**src/rtl/mips_pkg.sv**
```systemverilog
// rtl/mips_pkg.sv - Shared opcodes, functs, state type and destination decode for the ALU sequencer
package mips_pkg;

    localparam logic [5:0] OP_RTYPE = 6'h00;
    localparam logic [5:0] OP_BEQ   = 6'h04;
    localparam logic [5:0] OP_BNE   = 6'h05;
    localparam logic [5:0] OP_ADDI  = 6'h08;
    localparam logic [5:0] OP_ADDIU = 6'h09;
    localparam logic [5:0] OP_SLTI  = 6'h0A;
    localparam logic [5:0] OP_SLTIU = 6'h0B;
    localparam logic [5:0] OP_ANDI  = 6'h12;
    localparam logic [5:0] OP_ORI   = 6'h13;
    localparam logic [5:0] OP_LUI   = 6'h15;

    localparam logic [5:0] FN_SLL  = 6'h00;
    localparam logic [5:0] FN_SRL  = 6'h02;
    localparam logic [5:0] FN_SRA  = 6'h03;
    localparam logic [5:0] FN_ADD  = 6'h20;
    localparam logic [5:0] FN_ADDU = 6'h21;
    localparam logic [5:0] FN_SUB  = 6'h22;
    localparam logic [5:0] FN_SUBU = 6'h23;
    localparam logic [5:0] FN_AND  = 6'h24;
    localparam logic [5:0] FN_OR   = 6'h25;
    localparam logic [5:0] FN_NOR  = 6'h27;
    localparam logic [5:0] FN_SLT  = 6'h2A;
    localparam logic [5:0] FN_SLTU = 6'h2B;

    typedef enum logic [1:0] {
        ST_IDLE  = 2'd0,
        ST_PRIME = 2'd1,
        ST_EX    = 2'd2,
        ST_WB    = 2'd3
    } seq_state_e;

    typedef struct packed {
        logic       writes;
        logic       branch;
        logic       illegal;
        logic [4:0] addr;
    } dest_t;

    // Anything not explicitly recognised retires as illegal with no write-back.
    function automatic dest_t dest_sel(input logic [31:0] instr);
        dest_t d;
        d.writes  = 1'b0;
        d.branch  = 1'b0;
        d.illegal = 1'b1;
        d.addr    = instr[20:16];
        case (instr[31:26])
            OP_RTYPE: begin
                d.addr = instr[15:11];
                case (instr[5:0])
                    FN_SLL, FN_SRL, FN_SRA, FN_ADD, FN_ADDU, FN_SUB, FN_SUBU,
                    FN_AND, FN_OR, FN_NOR, FN_SLT, FN_SLTU: begin
                        d.writes  = 1'b1;
                        d.illegal = 1'b0;
                    end
                    default: ;
                endcase
            end
            OP_ADDI, OP_ADDIU, OP_SLTI, OP_SLTIU, OP_ANDI, OP_ORI, OP_LUI: begin
                d.writes  = 1'b1;
                d.illegal = 1'b0;
            end
            OP_BEQ, OP_BNE: begin
                d.branch  = 1'b1;
                d.illegal = 1'b0;
            end
            default: ;
        endcase
        return d;
    endfunction

endpackage

```
**src/rtl/mips_alu_sequencer_if.sv**
```systemverilog
// rtl/mips_alu_sequencer_if.sv - Fetch handshake, ALU field and retire bundle of the sequencer
interface mips_alu_sequencer_if;
    logic        instr_valid;
    logic        instr_ready;
    logic [31:0] instr;
    logic [5:0]  opcode;
    logic [5:0]  funct;
    logic [4:0]  rs;
    logic [4:0]  rt;
    logic [4:0]  shamt;
    logic [15:0] imm;
    logic [31:0] rs_value;
    logic [31:0] rt_value;
    logic [31:0] alu_result;
    logic        branch_sig;
    logic        retire;
    logic        wb_en;
    logic [4:0]  wb_addr;
    logic [31:0] wb_data;
    logic        illegal;
    logic        ovf;
    logic [31:0] pc;

    modport master (
        input  instr_valid, instr, alu_result, branch_sig,
        output instr_ready, opcode, funct, rs, rt, shamt, imm, rs_value, rt_value,
               retire, wb_en, wb_addr, wb_data, illegal, ovf, pc
    );

    modport slave (
        output instr_valid, instr, alu_result, branch_sig,
        input  instr_ready, opcode, funct, rs, rt, shamt, imm, rs_value, rt_value,
               retire, wb_en, wb_addr, wb_data, illegal, ovf, pc
    );
endinterface

```
**src/rtl/mips_regfile.sv**
```systemverilog
// rtl/mips_regfile.sv - 32x32 register file, two async reads, one sync write, $0 hardwired to zero
module mips_regfile (
    input  logic        clk,
    input  logic        rst_n,
    input  logic [4:0]  rd_addr0,
    output logic [31:0] rd_data0,
    input  logic [4:0]  rd_addr1,
    output logic [31:0] rd_data1,
    input  logic        we,
    input  logic [4:0]  waddr,
    input  logic [31:0] wdata
);

    logic [31:0] regs_q [32];

    always_ff @(posedge clk or negedge rst_n) begin
        if (!rst_n) begin
            for (int i = 0; i < 32; i++) begin
                regs_q[i] <= 32'h0;
            end
        end else if (we && (waddr != 5'd0)) begin
            regs_q[waddr] <= wdata;
        end
    end

    assign rd_data0 = (rd_addr0 == 5'd0) ? 32'h0 : regs_q[rd_addr0];
    assign rd_data1 = (rd_addr1 == 5'd0) ? 32'h0 : regs_q[rd_addr1];

endmodule

```
**src/rtl/mips_alu_sequencer.sv**
```systemverilog
// rtl/mips_alu_sequencer.sv - Four-state issue/retire sequencer around a combinational MIPS ALU
// Optional signed-overflow trap on ADD/SUB/ADDI: define MIPS_SEQ_OVF_TRAP_EN.
module mips_alu_sequencer
    import mips_pkg::*;
#(
    parameter logic [31:0] RESET_PC = 32'h0000_0000
) (
    input  logic                 clk,
    input  logic                 rst_n,
    mips_alu_sequencer_if.master bus
);

    seq_state_e  state_q, state_d;
    logic [31:0] instr_q, instr_d;
    logic [5:0]  opcode_q, opcode_d, funct_q, funct_d;
    logic [4:0]  rs_q, rs_d, rt_q, rt_d, shamt_q, shamt_d;
    logic [15:0] imm_q, imm_d;
    logic [31:0] rs_value_q, rs_value_d, rt_value_q, rt_value_d;
    logic        retire_q, retire_d, wb_en_q, wb_en_d, illegal_q, illegal_d, ovf_q, ovf_d;
    logic [4:0]  wb_addr_q, wb_addr_d;
    logic [31:0] wb_data_q, wb_data_d, pc_q, pc_d;
    logic [31:0] rd_data0, rd_data1, br_off;
    logic        ovf_det;
    dest_t       dest;

    mips_regfile u_regfile (
        .clk      (clk),
        .rst_n    (rst_n),
        .rd_addr0 (bus.instr[25:21]),
        .rd_data0 (rd_data0),
        .rd_addr1 (bus.instr[20:16]),
        .rd_data1 (rd_data1),
        .we       (state_q == ST_EX && wb_en_d),
        .waddr    (wb_addr_d),
        .wdata    (wb_data_d)
    );

    assign dest   = dest_sel(instr_q);
    assign br_off = {{14{instr_q[15]}}, instr_q[15:0], 2'b00};

`ifdef MIPS_SEQ_OVF_TRAP_EN
    // Overflow when both addends share a sign that the result does not.
    always_comb begin
        ovf_det = 1'b0;
        if (instr_q[31:26] == OP_RTYPE && instr_q[5:0] == FN_ADD) begin
            ovf_det = (rs_value_q[31] == rt_value_q[31]) && (bus.alu_result[31] != rs_value_q[31]);
        end else if (instr_q[31:26] == OP_RTYPE && instr_q[5:0] == FN_SUB) begin
            ovf_det = (rs_value_q[31] != rt_value_q[31]) && (bus.alu_result[31] != rs_value_q[31]);
        end else if (instr_q[31:26] == OP_ADDI) begin
            ovf_det = (rs_value_q[31] == instr_q[15]) && (bus.alu_result[31] != rs_value_q[31]);
        end
    end
`else
    assign ovf_det = 1'b0;
`endif

    always_comb begin
        state_d    = state_q;
        instr_d    = instr_q;
        opcode_d   = opcode_q;
        funct_d    = funct_q;
        rs_d       = rs_q;
        rt_d       = rt_q;
        shamt_d    = shamt_q;
        imm_d      = imm_q;
        rs_value_d = rs_value_q;
        rt_value_d = rt_value_q;
        retire_d   = 1'b0;
        wb_en_d    = 1'b0;
        illegal_d  = 1'b0;
        ovf_d      = 1'b0;
        wb_addr_d  = wb_addr_q;
        wb_data_d  = wb_data_q;
        pc_d       = pc_q;
        case (state_q)
            ST_IDLE: begin
                if (bus.instr_valid) begin
                    state_d    = ST_PRIME;
                    instr_d    = bus.instr;
                    opcode_d   = bus.instr[31:26];
                    rs_d       = bus.instr[25:21];
                    rt_d       = bus.instr[20:16];
                    shamt_d    = bus.instr[10:6];
                    funct_d    = bus.instr[5:0];
                    // Inverted first so the EX value is always a change the ALU sees.
                    imm_d      = ~bus.instr[15:0];
                    rs_value_d = rd_data0;
                    rt_value_d = rd_data1;
                end
            end
            ST_PRIME: begin
                state_d = ST_EX;
                imm_d   = instr_q[15:0];
            end
            ST_EX: begin
                state_d   = ST_WB;
                retire_d  = 1'b1;
                illegal_d = dest.illegal;
                ovf_d     = ovf_det;
                wb_en_d   = dest.writes && (dest.addr != 5'd0) && !ovf_det;
                wb_addr_d = dest.addr;
                wb_data_d = bus.alu_result;
                pc_d      = (dest.branch && bus.branch_sig) ? pc_q + 32'd4 + br_off : pc_q + 32'd4;
            end
            default: begin
                state_d = ST_IDLE;
            end
        endcase
    end

    always_ff @(posedge clk or negedge rst_n) begin
        if (!rst_n) begin
            state_q    <= ST_IDLE;
            instr_q    <= 32'h0;
            opcode_q   <= 6'h0;
            funct_q    <= 6'h0;
            rs_q       <= 5'h0;
            rt_q       <= 5'h0;
            shamt_q    <= 5'h0;
            imm_q      <= 16'h0;
            rs_value_q <= 32'h0;
            rt_value_q <= 32'h0;
            retire_q   <= 1'b0;
            wb_en_q    <= 1'b0;
            illegal_q  <= 1'b0;
            ovf_q      <= 1'b0;
            wb_addr_q  <= 5'h0;
            wb_data_q  <= 32'h0;
            pc_q       <= RESET_PC;
        end else begin
            state_q    <= state_d;
            instr_q    <= instr_d;
            opcode_q   <= opcode_d;
            funct_q    <= funct_d;
            rs_q       <= rs_d;
            rt_q       <= rt_d;
            shamt_q    <= shamt_d;
            imm_q      <= imm_d;
            rs_value_q <= rs_value_d;
            rt_value_q <= rt_value_d;
            retire_q   <= retire_d;
            wb_en_q    <= wb_en_d;
            illegal_q  <= illegal_d;
            ovf_q      <= ovf_d;
            wb_addr_q  <= wb_addr_d;
            wb_data_q  <= wb_data_d;
            pc_q       <= pc_d;
        end
    end

    assign bus.instr_ready = (state_q == ST_IDLE);
    assign bus.opcode      = opcode_q;
    assign bus.funct       = funct_q;
    assign bus.rs          = rs_q;
    assign bus.rt          = rt_q;
    assign bus.shamt       = shamt_q;
    assign bus.imm         = imm_q;
    assign bus.rs_value    = rs_value_q;
    assign bus.rt_value    = rt_value_q;
    assign bus.retire      = retire_q;
    assign bus.wb_en       = wb_en_q;
    assign bus.wb_addr     = wb_addr_q;
    assign bus.wb_data     = wb_data_q;
    assign bus.illegal     = illegal_q;
    assign bus.ovf         = ovf_q;
    assign bus.pc          = pc_q;

endmodule

```
**src/flat_wrapper.sv**
```systemverilog
// flat-port wrapper written by rule: the top's interface ports become plain ports
module mips_alu_sequencer_flat import mips_pkg::*;
#(
    parameter logic [31:0] RESET_PC = 32'h0000_0000
)
  (clk, rst_n, bus_instr_valid, bus_instr, bus_alu_result, bus_branch_sig, bus_instr_ready, bus_opcode, bus_funct, bus_rs, bus_rt, bus_shamt, bus_imm, bus_rs_value, bus_rt_value, bus_retire, bus_wb_en, bus_wb_addr, bus_wb_data, bus_illegal, bus_ovf, bus_pc);
  mips_alu_sequencer_if bus_i ();
  input  logic clk;
  input  logic rst_n;
  input wire logic [$bits(bus_i.instr_valid)-1:0] bus_instr_valid;
  input wire logic [$bits(bus_i.instr)-1:0] bus_instr;
  input wire logic [$bits(bus_i.alu_result)-1:0] bus_alu_result;
  input wire logic [$bits(bus_i.branch_sig)-1:0] bus_branch_sig;
  output wire logic [$bits(bus_i.instr_ready)-1:0] bus_instr_ready;
  output wire logic [$bits(bus_i.opcode)-1:0] bus_opcode;
  output wire logic [$bits(bus_i.funct)-1:0] bus_funct;
  output wire logic [$bits(bus_i.rs)-1:0] bus_rs;
  output wire logic [$bits(bus_i.rt)-1:0] bus_rt;
  output wire logic [$bits(bus_i.shamt)-1:0] bus_shamt;
  output wire logic [$bits(bus_i.imm)-1:0] bus_imm;
  output wire logic [$bits(bus_i.rs_value)-1:0] bus_rs_value;
  output wire logic [$bits(bus_i.rt_value)-1:0] bus_rt_value;
  output wire logic [$bits(bus_i.retire)-1:0] bus_retire;
  output wire logic [$bits(bus_i.wb_en)-1:0] bus_wb_en;
  output wire logic [$bits(bus_i.wb_addr)-1:0] bus_wb_addr;
  output wire logic [$bits(bus_i.wb_data)-1:0] bus_wb_data;
  output wire logic [$bits(bus_i.illegal)-1:0] bus_illegal;
  output wire logic [$bits(bus_i.ovf)-1:0] bus_ovf;
  output wire logic [$bits(bus_i.pc)-1:0] bus_pc;
  assign bus_i.instr_valid = bus_instr_valid;
  assign bus_i.instr = bus_instr;
  assign bus_i.alu_result = bus_alu_result;
  assign bus_i.branch_sig = bus_branch_sig;
  assign bus_instr_ready = bus_i.instr_ready;
  assign bus_opcode = bus_i.opcode;
  assign bus_funct = bus_i.funct;
  assign bus_rs = bus_i.rs;
  assign bus_rt = bus_i.rt;
  assign bus_shamt = bus_i.shamt;
  assign bus_imm = bus_i.imm;
  assign bus_rs_value = bus_i.rs_value;
  assign bus_rt_value = bus_i.rt_value;
  assign bus_retire = bus_i.retire;
  assign bus_wb_en = bus_i.wb_en;
  assign bus_wb_addr = bus_i.wb_addr;
  assign bus_wb_data = bus_i.wb_data;
  assign bus_illegal = bus_i.illegal;
  assign bus_ovf = bus_i.ovf;
  assign bus_pc = bus_i.pc;
  mips_alu_sequencer #(.RESET_PC(RESET_PC)) u_core (.clk(clk), .rst_n(rst_n), .bus(bus_i));
endmodule
```
**config.mk**
```make
export PLATFORM = asap7
export DESIGN_NAME = mips_alu_sequencer_flat
export DESIGN_NICKNAME = d
export VERILOG_FILES = /design/src/rtl/mips_pkg.sv /design/src/rtl/mips_alu_sequencer_if.sv /design/src/rtl/mips_regfile.sv /design/src/rtl/mips_alu_sequencer.sv /design/src/flat_wrapper.sv
export SDC_FILE = /design/constraint.sdc
export NUM_CORES = 2
export LEC_CHECK = 0
export BUFFER_PORTS_ARGS = -buffer_cell BUFx2_ASAP7_75t_R
export CAP_MARGIN = 5
export CORE_ASPECT_RATIO = 2
export CORE_MARGIN = 2.5
export CORE_UTILIZATION = 38
export CORNER = TC
export DETAILED_ROUTE_END_ITERATION = 8
export HOLD_SLACK_MARGIN = 15.0
export SYNTH_ARGS = -nofsm -noshare
export SYNTH_HDL_FRONTEND = slang
export SYNTH_SLANG_ARGS = --single-unit
```
**constraint.sdc**
```tcl
# times in ps, capacitances in fF
create_clock -name clk -period 800 [get_ports clk]
set_input_delay 200 -clock clk [delete_from_list [all_inputs] [get_ports clk]]
set_output_delay 200 -clock clk [all_outputs]
set_load 5 [all_outputs]
```
==> impl_metrics.ini <==
[status]
outcome = complete, but fails checks
violations = max-slew violations

[power_and_ir_drop]
cellPowerDensity_mw_per_mm2 = 5940
p_leak_nw = 896
ir_drop_mv = 4.32

[die]
die_area_mm2 = 0.00348
die_w_um = 43.0
die_h_um = 81.0
core_mm2 = 0.00287
num_io_pins = 249
start_util = 0.382
fp-row-count = 280

[setup_path]
max_stage_delay_ps = 91
critPathKind = reg -> reg
cp_top_family = simple AND/OR/NAND/NOR gates
cp_data_required_time_ps = 882
critPathBufInv = 2
cp_cell_sequence = AND4x1 -> AND3x1 -> AND2x2 -> AO21x1 -> AND2x2 -> AO21x1 -> INVx1 -> AND2x2 -> NAND2x1 -> NOR2x1 -> BUFx3 -> NOR2x1 -> AO21x1
path_max_fanout = 19
arrival_ps = 763
rr_worst_depth = 13
path_depth = 13
endpoint_kind = flop
rrSetupSlack_ps = 119
start_kind = flop
critPathSlowestCell = NOR2x1

[cells_and_area]
areaGrowthSynthToFinish_pct = 7.97
final_cells = 10109
final_nets = 9431
multi_input_area_um2 = 557
regArea_um2 = 446
layout-drive-gt1-share = 0.294
antenna_cells = 0
nFillCells = 14305

[route]
finalWirelength_um = 40200
wire_per_inst_um = 3.97
dr.pass1.iters = 4
final_antenna_net_count = 0
avgViaCountPerCell = 8.85
drc = 0
initialDrtViolationCount = 2649
vias = 89458

[synthesis]
ys_ff_latch = 1176
syn_area_mm2 = 0.00110
synthArstFlopShare = 1.00
syn_avg_cell_area_um2 = 0.129
synthFlopType = DFFASRHQNx1
syn_inst = 8492
synth_top_area_share = 0.407
yosysUniqueCellTypes = 43
synthTopCellsByArea = DFFASRHQNx1 41%, AO21x1 10%, OA211x2 8.9%, NAND2x1 8.3%, OA21x2 6.1%
yosysTopAreaCell = DFFASRHQNx1
yosysSeqAreaShare = 0.407
yosysWarnings = 1

[timing]
hold_viol_final = 0
drv_slew = 27
tightest_slew_ps = 342
setup_viol = 0
fmax_mhz = 1470
slew_headroom = -0.0695
period_needed_ps = 681
rsz0062_at_grt = false
fin_skew_ps = 16.2
fin_crit_sh = 0.852
hold_slack_ps = 68.3
tns_ps = 0

[clock_network]
post-cts-setup-buffers = 0
ctsResizeCount = 0
tritoncts = done
clockBufferDepth = 3
root_buffer = BUFx16f
postCtsHoldBufs = 0
numCtsBuffers = 60
cts.sinks = 1176
clk_latency_ps = 112
cts.reportedPaths.clkPinSlew_ps = 19
cts_max_level = 2

[worst_hold_path]
min_delay_path_depth = 1
hp-class = reg -> reg

[run]
maxCapViolCount = 0

[placement]
io_buffers = 245
gp_congestion = 0.613
placedCellCount = 9998
dpl.hpwl_um = 26300

[grt]
grt_usage = 0.132
first_global_vias = 75909
grt_max_degree = 147
grt_overflow_total = 0
grt_pass1_wl_um = 54400
worst reg2reg max path, delay by kind of cell (launching register included):
family                 cells  stage delay [ps]
AO/OA/AOI/OAI              3               70
flip-flops                 1               68
AND/OR/NAND/NOR            8              412
buffers and inverters      2              106
logic make-up after synthesis:
group / Yosys count / share of synthesized area
compound gates: 2994 / 0.281
simple gates: 2687 / 0.216
buf+inv: 1561 / 0.0854
flops: 1176 / 0.407
xor+xnor: 65 / 0.00959
fa+ha+maj: 7 / 0.000971
other cells: 2 / 0.0000798
worst paths after layout:
check | start | endpoint
max in group asynchronous | rst_n | u_core.u_regfile.regs_q[747]
worst min register to register | u_core.bus.pc[30] | u_core.bus.pc[30]
worst max-delay path | u_core.bus.opcode[5] | u_core.u_regfile.regs_q[68]
worst max register to register | u_core.bus.opcode[5] | u_core.u_regfile.regs_q[68]
min in group asynchronous | rst_n | u_core.u_regfile.regs_q[173]
worst min-delay path | u_core.bus.pc[30] | u_core.bus.pc[30]
per-stage QoR:
step / total power [W] / worst slack (ps) / area (µm²) / util
2_1_floorplan: 0.00479 / 255 / 1150 / -
3_3_place_gp: 0.00547 / 118 / 1150 / 0.401
3_5_place_dp: 0.00549 / 119 / 1150 / 0.401
4_1_cts: 0.00700 / 137 / 1180 / 0.413
5_1_grt: 0.00720 / 111 / 1180 / 0.413
6_report: 0.00703 / 119 / 1180 / 0.413
placed cells by master (no fill, tap or decap), types with 5 or more instances in the layout:
cell / count
XNOR2x2: 55
NAND2x1: 1036
NOR3x1: 10
AO32x1: 39
OR3x1: 399
XNOR2x1: 6
DFFASRHQNx1: 1176
OAI21x1: 50
AND3x1: 196
AO21x1: 1257
OAI22x1: 23
BUFx10: 23
INVx3: 9
INVx4: 12
TIEHIx1: 1176
OA211x2: 836
BUFx3: 173
BUFx8: 11
OR5x1: 8
OR2x2: 100
AO221x1: 23
OR4x1: 22
AND4x1: 18
NOR2x1: 400
AOI21x1: 46
AOI211x1: 36
BUFx24: 59
AND2x2: 491
OA31x2: 9
OA21x2: 659
AO22x1: 7
BUFx6f: 51
BUFx2: 242
INVx1: 698
MAJx2: 5
BUFx16f: 6
sequential cells by signal, summed over array words and instances, names as in the netlist:
name and cells:
u_core.u_regfile.regs_q 992, u_core.bus.wb_en 1, u_core.instr_q 9, u_core.bus.funct 5, u_core.state_q 2, u_core.bus.illegal 1
u_core.bus.opcode 6, u_core.bus.imm 16, u_core.bus.shamt 4, u_core.bus.wb_data 32, u_core.bus.pc 30, u_core.bus.rs_value 32
u_core.bus.rt 4, u_core.bus.rs 4, u_core.bus.rt_value 32, u_core.bus.wb_addr 5, u_core.bus.retire 1
cells in the mapped netlist, drive strengths merged (2+ instances only):
master        n
OR5           8
AOI211       36
OA211       836
MAJ           5
AO32         39
DFFASRHQN  1176
AO211         4
AND2        491
INV         709
AO22          7
OR2         100
OA31          9
OAI22        23
OR4          22
XOR2          4
AO21       1258
BUF         852
FA            2
AOI21        46
AO221        23
OR3         399
NAND3         3
AND5          4
NOR2        400
OAI21        50
OA21        659
XNOR2        61
NAND2      1036
NOR3         10
AND4         18
AND3        196
metal layers:
layer	vias up	track usage	wire (µm)
M7	-	0.000438	15
M6	6	0.000387	16
M5	12	0.0501	2440
M4	903	0.0266	4530
M3	7569	0.305	21800
M2	51692	0.252	11400
M1	29276	-	-
report_power, final:
group	switching, W	internal (W)	total (W)
Clock	0.000671	0.000864	0.00153
Combinational	0.00200	0.00129	0.00330
Sequential	0.000359	0.00184	0.00220
area by class of cell:
type	count	share of cell area
flip-flops and latches	1176	0.377
multi-input cells	5753	0.470
clock inverters	24	0.00250
repair buffers	482	0.0375
tie cells	1179	0.0436
well taps	701	0.0173
inverters	709	0.0265
clock buffers	85	0.0257
Note: power is estimated with default switching activity, not from simulation.
